**src/rtl/bcd_time_counter.sv**
```systemverilog
// BCD hh:mm:ss 24-hour timekeeper with synchronised 1 Hz input and minute/hour adjust.
// Optional hourly chime counter is built when CHIME_ENABLE_EN is defined.
module bcd_time_counter #(
    parameter int unsigned SYNC_STAGES = 2,
    parameter int unsigned CHIME_LEN   = 4
) (
    input  logic       CLK_12,
    input  logic       nCR,
    input  logic       EN,
    input  logic       CP_1Hz,
    input  logic       Adj_Min,
    input  logic       Adj_Hour,
    output logic [7:0] Second,
    output logic [7:0] Minute,
    output logic [7:0] Hour,
    output logic       Tick,
    output logic       Chime
);

    logic [SYNC_STAGES-1:0] cp_sync;
    logic [SYNC_STAGES-1:0] min_sync;
    logic [SYNC_STAGES-1:0] hour_sync;
    logic                   cp_hist;
    logic                   min_hist;
    logic                   hour_hist;

    logic cp_edge;
    logic min_edge;
    logic hour_edge;
    logic tick_ev;
    logic sec_wrap;
    logic min_carry;
    logic min_step;
    logic hour_step;

    function automatic logic [7:0] bcd_inc(input logic [7:0] v, input logic [7:0] last);
        if (v == last)
            return '0;
        if (v[3:0] == 4'd9)
            return {v[7:4] + 4'd1, 4'd0};
        return {v[7:4], v[3:0] + 4'd1};
    endfunction

    always_ff @(posedge CLK_12 or negedge nCR) begin
        if (!nCR) begin
            cp_sync   <= '0;
            min_sync  <= '0;
            hour_sync <= '0;
            cp_hist   <= 1'b0;
            min_hist  <= 1'b0;
            hour_hist <= 1'b0;
        end else begin
            cp_sync   <= {cp_sync[SYNC_STAGES-2:0], CP_1Hz};
            min_sync  <= {min_sync[SYNC_STAGES-2:0], Adj_Min};
            hour_sync <= {hour_sync[SYNC_STAGES-2:0], Adj_Hour};
            cp_hist   <= cp_sync[SYNC_STAGES-1];
            min_hist  <= min_sync[SYNC_STAGES-1];
            hour_hist <= hour_sync[SYNC_STAGES-1];
        end
    end

    // A coincident Adj_Min edge absorbs the tick carry, so only one minute step
    // happens and the 59->00 wrap does not propagate into Hour.
    always_comb begin
        cp_edge   = cp_sync[SYNC_STAGES-1] & ~cp_hist;
        min_edge  = min_sync[SYNC_STAGES-1] & ~min_hist;
        hour_edge = hour_sync[SYNC_STAGES-1] & ~hour_hist;
        tick_ev   = cp_edge & EN;
        sec_wrap  = tick_ev & (Second == 8'h59);
        min_carry = sec_wrap & ~min_edge & (Minute == 8'h59);
        min_step  = sec_wrap | min_edge;
        hour_step = min_carry | hour_edge;
    end

    always_ff @(posedge CLK_12 or negedge nCR) begin
        if (!nCR) begin
            Second <= '0;
            Minute <= '0;
            Hour   <= '0;
            Tick   <= 1'b0;
        end else begin
            Tick <= tick_ev;
            if (tick_ev)
                Second <= bcd_inc(Second, 8'h59);
            if (min_step)
                Minute <= bcd_inc(Minute, 8'h59);
            if (hour_step)
                Hour <= bcd_inc(Hour, 8'h23);
        end
    end

`ifdef CHIME_ENABLE_EN
    logic [3:0] chime_cnt;
    logic [3:0] chime_next;

    always_comb begin
        chime_next = chime_cnt;
        if (min_carry)
            chime_next = 4'(CHIME_LEN);
        else if (tick_ev && chime_cnt != '0)
            chime_next = chime_cnt - 4'd1;
    end

    always_ff @(posedge CLK_12 or negedge nCR) begin
        if (!nCR) begin
            chime_cnt <= '0;
            Chime     <= 1'b0;
        end else begin
            chime_cnt <= chime_next;
            Chime     <= (chime_next != '0);
        end
    end
`else
    assign Chime = 1'b0;
`endif

endmodule
```
**config.mk**
```make
export PLATFORM = ihp-sg13g2
export DESIGN_NAME = bcd_time_counter
export DESIGN_NICKNAME = d
export VERILOG_FILES = /design/src/rtl/bcd_time_counter.sv
export SDC_FILE = /design/constraint.sdc
export NUM_CORES = 1
export LEC_CHECK = 0
export BUFFER_PORTS_ARGS = -buffer_cell sg13g2_buf_2
export CAP_MARGIN = 20
export CORE_MARGIN = 20
export CORE_UTILIZATION = 54
export DETAILED_ROUTE_END_ITERATION = 10
export GPL_TIMING_DRIVEN = 0
export PLACE_DENSITY = 0.8
export SYNTH_ARGS = -nofsm -noshare
export SYNTH_HDL_FRONTEND = slang
export SYNTH_SLANG_ARGS = --single-unit
```
**constraint.sdc**
```tcl
create_clock -name CLK_12 -period 2.35 [get_ports CLK_12]
set_clock_uncertainty 0.15 [all_clocks]
set_input_delay 0.5875 -clock CLK_12 [delete_from_list [all_inputs] [get_ports CLK_12]]
set_output_delay 0.5875 -clock CLK_12 [all_outputs]
set_load 0.01 [all_outputs]
```
==> qor.yml, run 1 <==
floorplanning:
  die_w_um: 113
  initial_utilization_pct: 58.0
  rows: 18
  fp.dieH_um: 113
  core_mm2: 0.00490
  ios: 32
  taps: 0
  dieArea_mm2: 0.0127
finish:
  diodes: 0
  postLayoutCellArea_mm2: 0.00332
  syn_to_final_growth_pct: 16.9
  fillers: 231
  drive_above_1_share_pct: 20.1
  nets: 206
clock_tree:
  path_clk_slew_ns: 0.04
  numCtsBuffers: 9
  cts_tree: "done"
  cts_resized: 0
  clock_path_buffers: 2
  ctsHoldBuffers: 0
  clock_latency_ns: 0.22
  cts_setup_buffers: 0
  cts_sinks: 34
  clock-root-buffer: "buf_4"
  h-tree-depth: 3
sta:
  rsz0062_at_grt: "no"
  fin_ws_ns: 0.391
  finalSetupViolations: 0
  worst_slew_pin_slew_ns: 0.319
  max_freq_mhz: 510
  layout_min_cycle_time_ns: 1.96
  drv_fanout: 0
  slew-limit-headroom_pct: 87.3
  fin_tns_setup_ns: 0
  post-route-period-util_pct: 83.4
  final-hold-violation-count: 0
  slew_violations: 0
synthesis:
  ys_ff_latch: 34
  synth.avg_cell_area_um2: 18.6
  synth.top_cell.area_share_pct: 58.6
  yosysMostFrequentCell: "dfrbpq_1"
  synth_nets: 159
  ys_seq_area_share_pct: 58.6
  yosys.cell_types.count: 24
  synth_top_area_cell: "dfrbpq_1"
  netlist_instances: 153
  synth.area.top_cells: "dfrbpq_1 59%, o21ai_1 4.8%, xnor2_1 4.1%"
  syn_area_mm2: 0.00284
  synth_warnings: 1
  netlist_top_cells_count: "34 x dfrbpq_1, 15 x o21ai_1, 12 x inv_1, 10 x nand2_1"
  synthFlopType: "dfrbpq_1"
routing:
  postRouteWirelength_um: 4740
  drt_iter0_markers: 83
  vias: 1248
  drc_errors: 0
  firstDrtPassIters: 4
  antenna_left: 0
  via_per_inst: 6.12
  wl_per_cell_um: 23.2
hold_path:
  hold_class: "flop to flop"
place:
  io_buffer_count: 30
  placed_cell_area_mm2: 0.00316
  dp_hpwl_um: 3570
  dp_slack_ns: 0.205
  gp_congestion: 0.494
setup_path:
  cp_num_cells: 7
  end_kind: "flop"
  cp_top_family: "simple AND/OR/NAND/NOR gates"
  path_buf_inv: 2
  slowest_stage: "nand4_1"
  r2r_cells: 6
  r2r_start: "Minute[3]$_DFFE_PN0P_"
  critical_path.max_fanout: 8
  arrival_ns: 1.91
  crit_path_max_incr_delay_ns: 0.32
  setup.worst_path.class: "input port to flop"
  r2r_slack_ns: 0.62
  crit_start: "EN"
  path_cells: "buf_2 > nand3b_1 > nor4_2 > buf_1 > nand4_1 > a21oi_1 > mux2_1"
  required_ns: 2.31
  critPathLaunchType: "input port"
  crit_end: "Hour[2]$_DFFE_PN0P_"
  r2r-end: "Hour[2]$_DFFE_PN0P_"
global_route:
  first_global_vias: 1226
  grt_pass1_wl_um: 7600
  grt.total_usage_pct: 5.57
  antenna_found_initial: 0
  grt_max_degree: 9
  grt_overflow_total: 0
power_and_ir_drop:
  ir_worst_vdd_mv: 4.39
  p_per_area_mw_per_mm2: 547
  p_leak_nw: 117
flow_run:
  cap_violations: 0
status:
  status: "finished, final reports clean"
[how the worst min path moves through the flow]
| stage | start | to | slack, ns | cells past startpoint |
|---|---|---|---|---|
| final | hour_sync[0]$_DFF_PN0_ | hour_sync[1]$_DFF_PN0_ | 0.05 | 0 |
| after global routing | hour_sync[0]$_DFF_PN0_ | hour_sync[1]$_DFF_PN0_ | 0.05 | 0 |
| after CTS | hour_sync[0]$_DFF_PN0_ | hour_sync[1]$_DFF_PN0_ | 0.05 | 0 |
| after detailed placement | hour_sync[0]$_DFF_PN0_ | hour_sync[1]$_DFF_PN0_ | 0.04 | 0 |
| after global placement | hour_sync[0]$_DFF_PN0_ | hour_sync[1]$_DFF_PN0_ | 0.03 | 0 |
| after floorplan | cp_sync[0]$_DFF_PN0_ | cp_sync[1]$_DFF_PN0_ | 0.03 | 0 |
[layout make-up]
| cell class | count | area, um^2 | area share [%] |
|---|---|---|---|
| sequential | 34 | 1670 | 50.2 |
| timing repair buffer | 36 | 316 | 9.51 |
| multi-input combinational | 103 | 1080 | 32.6 |
| inverter | 12 | 65.3 | 1.97 |
| tie | 1 | 7.26 | 0.219 |
| clock inverter | 6 | 32.7 | 0.984 |
| buffer | 3 | 21.8 | 0.656 |
| clock buffer | 9 | 131 | 3.93 |
[registers in the layout (all words and copies together) (netlist names), 2 cells and up]
register   count
Minute         8
hour_sync      2
Hour           8
Second         8
min_sync       2
cp_sync        2
[per-layer routing]
layer	part of all wire [%]	track usage [%]	vias up	wire length [um]
Metal5	0	0	-	0
Metal2	55	15.4	565	2610
Metal4	3.0	0	0	142
Metal1	-	-	653	-
Metal3	42	7.85	30	1990
[where the power goes]
part	internal (W)	switching, W
registers	0.000989	0.000133
logic	0.000210	0.000200
clock network	0.000148	0.000138
[placed cells by master, fill, tap and decap left out, types with 5 or more instances in the layout]
cell and n:
a21oi_1 7, nor2b_1 9, buf_2 30, inv_1 18
buf_4 9, nor2_1 6, nand4_1 8, o21ai_1 15
xnor2_1 8, nand2b_1 5, nor3_1 6, nand3_1 9
nand2_1 10, dfrbpq_1 34, mux2_1 6, buf_1 9
[worst register-to-register path, stage by stage, from the launching register on]
cell and delay (ns):
dfrbpq_1 0.25, nor2b_1 0.21, and4_1 0.19, buf_1 0.14, nand4_1 0.32, a21oi_1 0.17, mux2_1 0.18
[metrics by stage]
stage | cells | hold WS, ns | power (W) | utilization, %
2_1_floorplan | 153 | 0.0336 | 0.00135 | -
5_1_grt | 204 | 0.0512 | 0.00192 | 67.8
3_3_place_gp | 183 | 0.0337 | 0.00152 | 63.6
4_1_cts | 204 | 0.0476 | 0.00183 | 67.8
6_report | 204 | 0.0463 | 0.00182 | 67.8
3_5_place_dp | 189 | 0.0369 | 0.00155 | 64.4
[cells by family (layout without fill, tap and decap cells)]
family | Yosys count | in the layout | share of synthesized area [%]
and+or+nand+nor | 62 | 62 | 20.7
DFF | 34 | 34 | 58.6
AOI/OAI and AO/OA | 25 | 25 | 8.24
buffers and inverters | 15 | 66 | 3.07
xor gates and xnor gates | 9 | 9 | 4.60
muxes | 7 | 7 | 4.53
other | 1 | 1 | 0.255
No activity file was read; power rests on OpenSTA's default activity.
==> run 2, diff against run 1 <==
- clock period: 2.35 -> 1.9 ns (I/O delays scaled with it)
==> qor.yml, run 2 (synthesis results as in run 1) <==
sta:
  post-route-period-util_pct: 88.9
  max_freq_mhz: 592
  finalSetupViolations: 0
  slew-limit-headroom_pct: 90.1
  fin_ws_ns: 0.211
  drv_fanout: 0
  layout_min_cycle_time_ns: 1.69
  rsz0062_at_grt: "no"
  slew_violations: 0
  fin_tns_setup_ns: 0
  final-hold-violation-count: 0
  worst_slew_pin_slew_ns: 0.247
place:
  dp_hpwl_um: 3570
  gp_congestion: 0.494
  io_buffer_count: 30
  place_inst: 189
  dp_slack_ns: -0.133
finish:
  final_util_pct: 68.2
  multiInputGateArea_mm2: 0.00108
  syn_to_final_growth_pct: 17.6
  regArea_mm2: 0.00167
  diodes: 0
  fillers: 227
  biggestRegsByFlops: "Hour (8), Minute (8), Second (8)"
  layout_commonest_cell: "dfrbpq_1"
  nets: 208
  drive_above_1_share_pct: 20.4
  final_cells: 206
  final_cell_mix: "34 x dfrbpq_1, 30 x buf_2, 18 x inv_1"
global_route:
  antenna_found_initial: 0
  grtUsagemetal2_pct: 15.4
  grt_overflow_total: 0
  grt_max_degree: 9
  grt_use_metal4_pct: 0
  grt_pass1_wl_um: 7600
  grt.total_usage_pct: 5.57
  first_global_vias: 1226
  grt_util_metal3_pct: 7.85
  grt.busiest_layer: "Metal2"
setup_path:
  setup.worst_path.class: "input port to flop"
  arrival_ns: 1.64
  end_kind: "flop"
  critical_path.max_fanout: 8
  required_ns: 1.85
  critPathLaunchType: "input port"
floorplanning:
  rows: 18
  taps: 0
  initial_utilization_pct: 58.0
  core_mm2: 0.00490
  dieArea_mm2: 0.0127
  ios: 32
  fp.dieH_um: 113
  die_w_um: 113
clock_tree:
  clock_latency_ns: 0.21
  ctsHoldBuffers: 0
  clock_path_buffers: 2
  clock-root-buffer: "buf_4"
  cts_tree: "done"
  numCtsBuffers: 9
  cts_sinks: 34
  h-tree-depth: 3
  path_clk_slew_ns: 0.04
routing:
  antenna_left: 0
  wl_per_cell_um: 23.2
  wl_metal2_um: 2550
  via_per_inst: 6.10
  vias: 1257
  metal4_length_um: 215
  postRouteWirelength_um: 4770
  drt_iter0_markers: 77
  firstDrtPassIters: 4
  routed-wl-metal3_um: 2000
  drc_errors: 0
status:
  status: "finished, final reports clean"
power_and_ir_drop:
  p_per_area_mw_per_mm2: 672
  p_leak_nw: 117
  ir_worst_vdd_mv: 5.44
hold_path:
  hold_class: "flop to flop"
flow_run:
  cap_violations: 0
==> run 2: per-stage QoR <==
stage | total power [W] | hold WS (ns) | area, um^2
floorplan | 0.00167 | 0.0336 | 2840
CTS | 0.00227 | 0.0476 | 3320
finish | 0.00225 | 0.0463 | 3340
global route | 0.00237 | 0.0512 | 3340
detailed placement | 0.00191 | 0.0369 | 3160
global placement | 0.00188 | 0.0337 | 3110
==> run 2: metal layers <==
layer,share of wire [%],up-vias
Metal1,-,657
Metal4,4.5,0
Metal3,42,37
Metal5,0,-
Metal2,54,563
==> run 2: final cells by class <==
type                            count  area share [%]
Buffer                              3           0.651
Clock buffer                        9            3.91
Clock inverter                      6           0.977
Inverter                           12            1.95
Multi-Input combinational cell    103            32.4
Sequential cell                    34            49.8
Tie cell                            1           0.217
Timing Repair Buffer               38            10.1
==> run 2: what timing repair did <==
item,4_1_cts,5_1_grt
setup buffers,0,2
endpoints found under the setup margin,0,1
hold endpoints to repair,0,0
gates resized for setup,0,0
==> run 2: path summary, 6_finish.rpt <==
check / from / endpoint / slack (ns) / cells past startpoint
max in group asynchronous: nCR / Second[3]$_DFFE_PN0P_ / 0.84 / 3
worst min-delay path: hour_sync[0]$_DFF_PN0_ / hour_sync[1]$_DFF_PN0_ / 0.05 / 0
worst max register to register: Minute[3]$_DFFE_PN0P_ / Hour[5]$_DFFE_PN0P_ / 0.31 / 8
worst min register to register: hour_sync[0]$_DFF_PN0_ / hour_sync[1]$_DFF_PN0_ / 0.05 / 0
worst max-delay path: EN / Hour[5]$_DFFE_PN0P_ / 0.21 / 9
min in group asynchronous: nCR / Second[5]$_DFFE_PN0P_ / 0.47 / 2
==> run 2: report_power, final <==
| group | internal, W | switching [W] |
|---|---|---|
| sequential | 0.00122 | 0.000165 |
| clock | 0.000183 | 0.000168 |
| combinational | 0.000260 | 0.000247 |
| total | 0.00167 | 0.000580 |
==> run 2: worst max-delay path, cell delays in order <==
cell	delay, ns
buf_2	0.05
nand3b_1	0.16
nor4_2	0.22
buf_1	0.21
nand4_1	0.13
buf_4	0.12
buf_1	0.07
a21oi_1	0.09
mux2_1	0.11
==> run 3, diff against run 2 <==
- CORE_UTILIZATION: 54 -> 59
- PLACE_DENSITY: 0.8 -> 0.86
- clock period: 1.9 -> 2 ns (I/O delays scaled with it)
==> qor.yml, run 3 (synthesis results as in run 1) <==
floorplanning:
  dieArea_mm2: 0.0120
  die_w_um: 109
  taps: 0
  rows: 17
  ios: 32
  core_mm2: 0.00444
  initial_utilization_pct: 64.0
  fp.dieH_um: 109
setup_path:
  cp_top_family: "simple AND/OR/NAND/NOR gates"
  cp_num_cells: 7
  required_ns: 1.97
  r2r_start: "Second[2]$_DFFE_PN0P_"
  path_cells: "buf_2 > nand3b_1 > nor4_2 > buf_1 > nand4_1 > a21oi_1 > mux2_1"
  slowest_stage: "nand4_1"
  path_buf_inv: 2
  critPathLaunchType: "input port"
  crit_path_max_incr_delay_ns: 0.30
  critical_path.max_fanout: 8
  end_kind: "flop"
  r2r_slack_ns: 0.32
  r2r_cells: 6
  setup.worst_path.class: "input port to flop"
  arrival_ns: 1.78
  r2r-end: "Hour[2]$_DFFE_PN0P_"
routing:
  postRouteWirelength_um: 4840
  via_per_inst: 6.32
  antenna_left: 0
  firstDrtPassIters: 4
  drt_iter0_markers: 91
  vias: 1290
  drc_errors: 0
  wl_per_cell_um: 23.7
global_route:
  first_global_vias: 1252
  grt_util_metal3_pct: 8.16
  antenna_found_initial: 0
  grt_pass1_wl_um: 7770
  grt.busiest_layer: "Metal2"
  grt_use_metal4_pct: 0.238
  grt_max_degree: 9
  grt_overflow_total: 0
  grt.total_usage_pct: 5.82
  grtUsagemetal2_pct: 16.0
sta:
  slew-limit-headroom_pct: 88.3
  finalSetupViolations: 0
  slew_violations: 0
  drv_fanout: 0
  post-route-period-util_pct: 90.4
  final-hold-violation-count: 0
  max_freq_mhz: 553
  layout_min_cycle_time_ns: 1.81
  worst_slew_pin_slew_ns: 0.292
  fin_ws_ns: 0.193
  rsz0062_at_grt: "no"
power_and_ir_drop:
  ir_worst_vdd_mv: 4.12
  p_per_area_mw_per_mm2: 630
  power_w: 0.00206
  p_leak_nw: 91.9
clock_tree:
  numCtsBuffers: 9
  clock_path_buffers: 2
  clock-root-buffer: "buf_2"
  h-tree-depth: 3
  clock_latency_ns: 0.23
  path_clk_slew_ns: 0.06
  ctsHoldBuffers: 0
  cts_resized: 0
  cts_setup_buffers: 0
  cts_tree: "done"
  cts_sinks: 34
place:
  io_buffer_count: 30
  gp_congestion: 0.496
  dp_slack_ns: -0.0332
  dp_hpwl_um: 3650
finish:
  fillers: 198
  drive_above_1_share_pct: 20.1
  final_cell_mix: "39 x buf_2, 34 x dfrbpq_1, 18 x inv_1"
  nets: 206
  biggestRegsByFlops: "Hour (8), Minute (8), Second (8)"
  layout_commonest_cell: "buf_2"
  syn_to_final_growth_pct: 15.1
  diodes: 0
hold_path:
  worst_hold_path.endpoint: "hour_sync[1]$_DFF_PN0_"
  hold_class: "flop to flop"
  hp-start: "hour_sync[0]$_DFF_PN0_"
  hold_path_depth: 0
status:
  status: "finished, final reports clean"
flow_run:
  cap_violations: 0
[run 3: worst max-delay path by stage]
stage	start	to	slack [ns]
final	EN	Hour[2]$_DFFE_PN0P_	0.19
after global routing	EN	Hour[2]$_DFFE_PN0P_	0.12
after CTS	EN	Hour[2]$_DFFE_PN0P_	0.22
after detailed placement	EN	Hour[2]$_DFFE_PN0P_	-0.03
after global placement	EN	Hour[2]$_DFFE_PN0P_	-0.07
after floorplan	EN	Hour[2]$_DFFE_PN0P_	0.19
[run 3: metrics by stage]
stage	utilization [%]	hold slack (ns)	setup TNS [ns]	cell area [um^2]	instances
4_1_cts	73.7	0.0511	0	3270	204
5_1_grt	73.7	0.0582	0	3270	204
3_5_place_dp	71.1	0.0363	-0.0332	3160	189
3_3_place_gp	70.1	0.0340	-0.0746	3110	183
2_1_floorplan	-	0.0336	0	2840	153
6_report	73.7	0.0490	0	3270	204
[run 3: routing by layer]
metal	routed length [um]	share of wire, %
Metal5	0	0
Metal4	290	6.0
Metal3	1970	41
Metal2	2570	53
[run 3: final cells by class]
cell class / instances / area [um^2] / share of cell area [%]
multi-input cells: 103 / 1080 / 33.1
inverters: 12 / 65.3 / 2.00
clock buffers: 9 / 81.6 / 2.50
repair buffers: 36 / 316 / 9.65
plain buffers: 3 / 21.8 / 0.666
clock inverters: 6 / 32.7 / 0.998
flip-flops and latches: 34 / 1670 / 50.9
tie cells: 1 / 7.26 / 0.222
[run 3: power breakdown]
group	switching, W	internal, W	total, W
combinational	0.000242	0.000247	0.000488
sequential	0.000163	0.00116	0.00132
clock	0.000153	0.0000975	0.000251
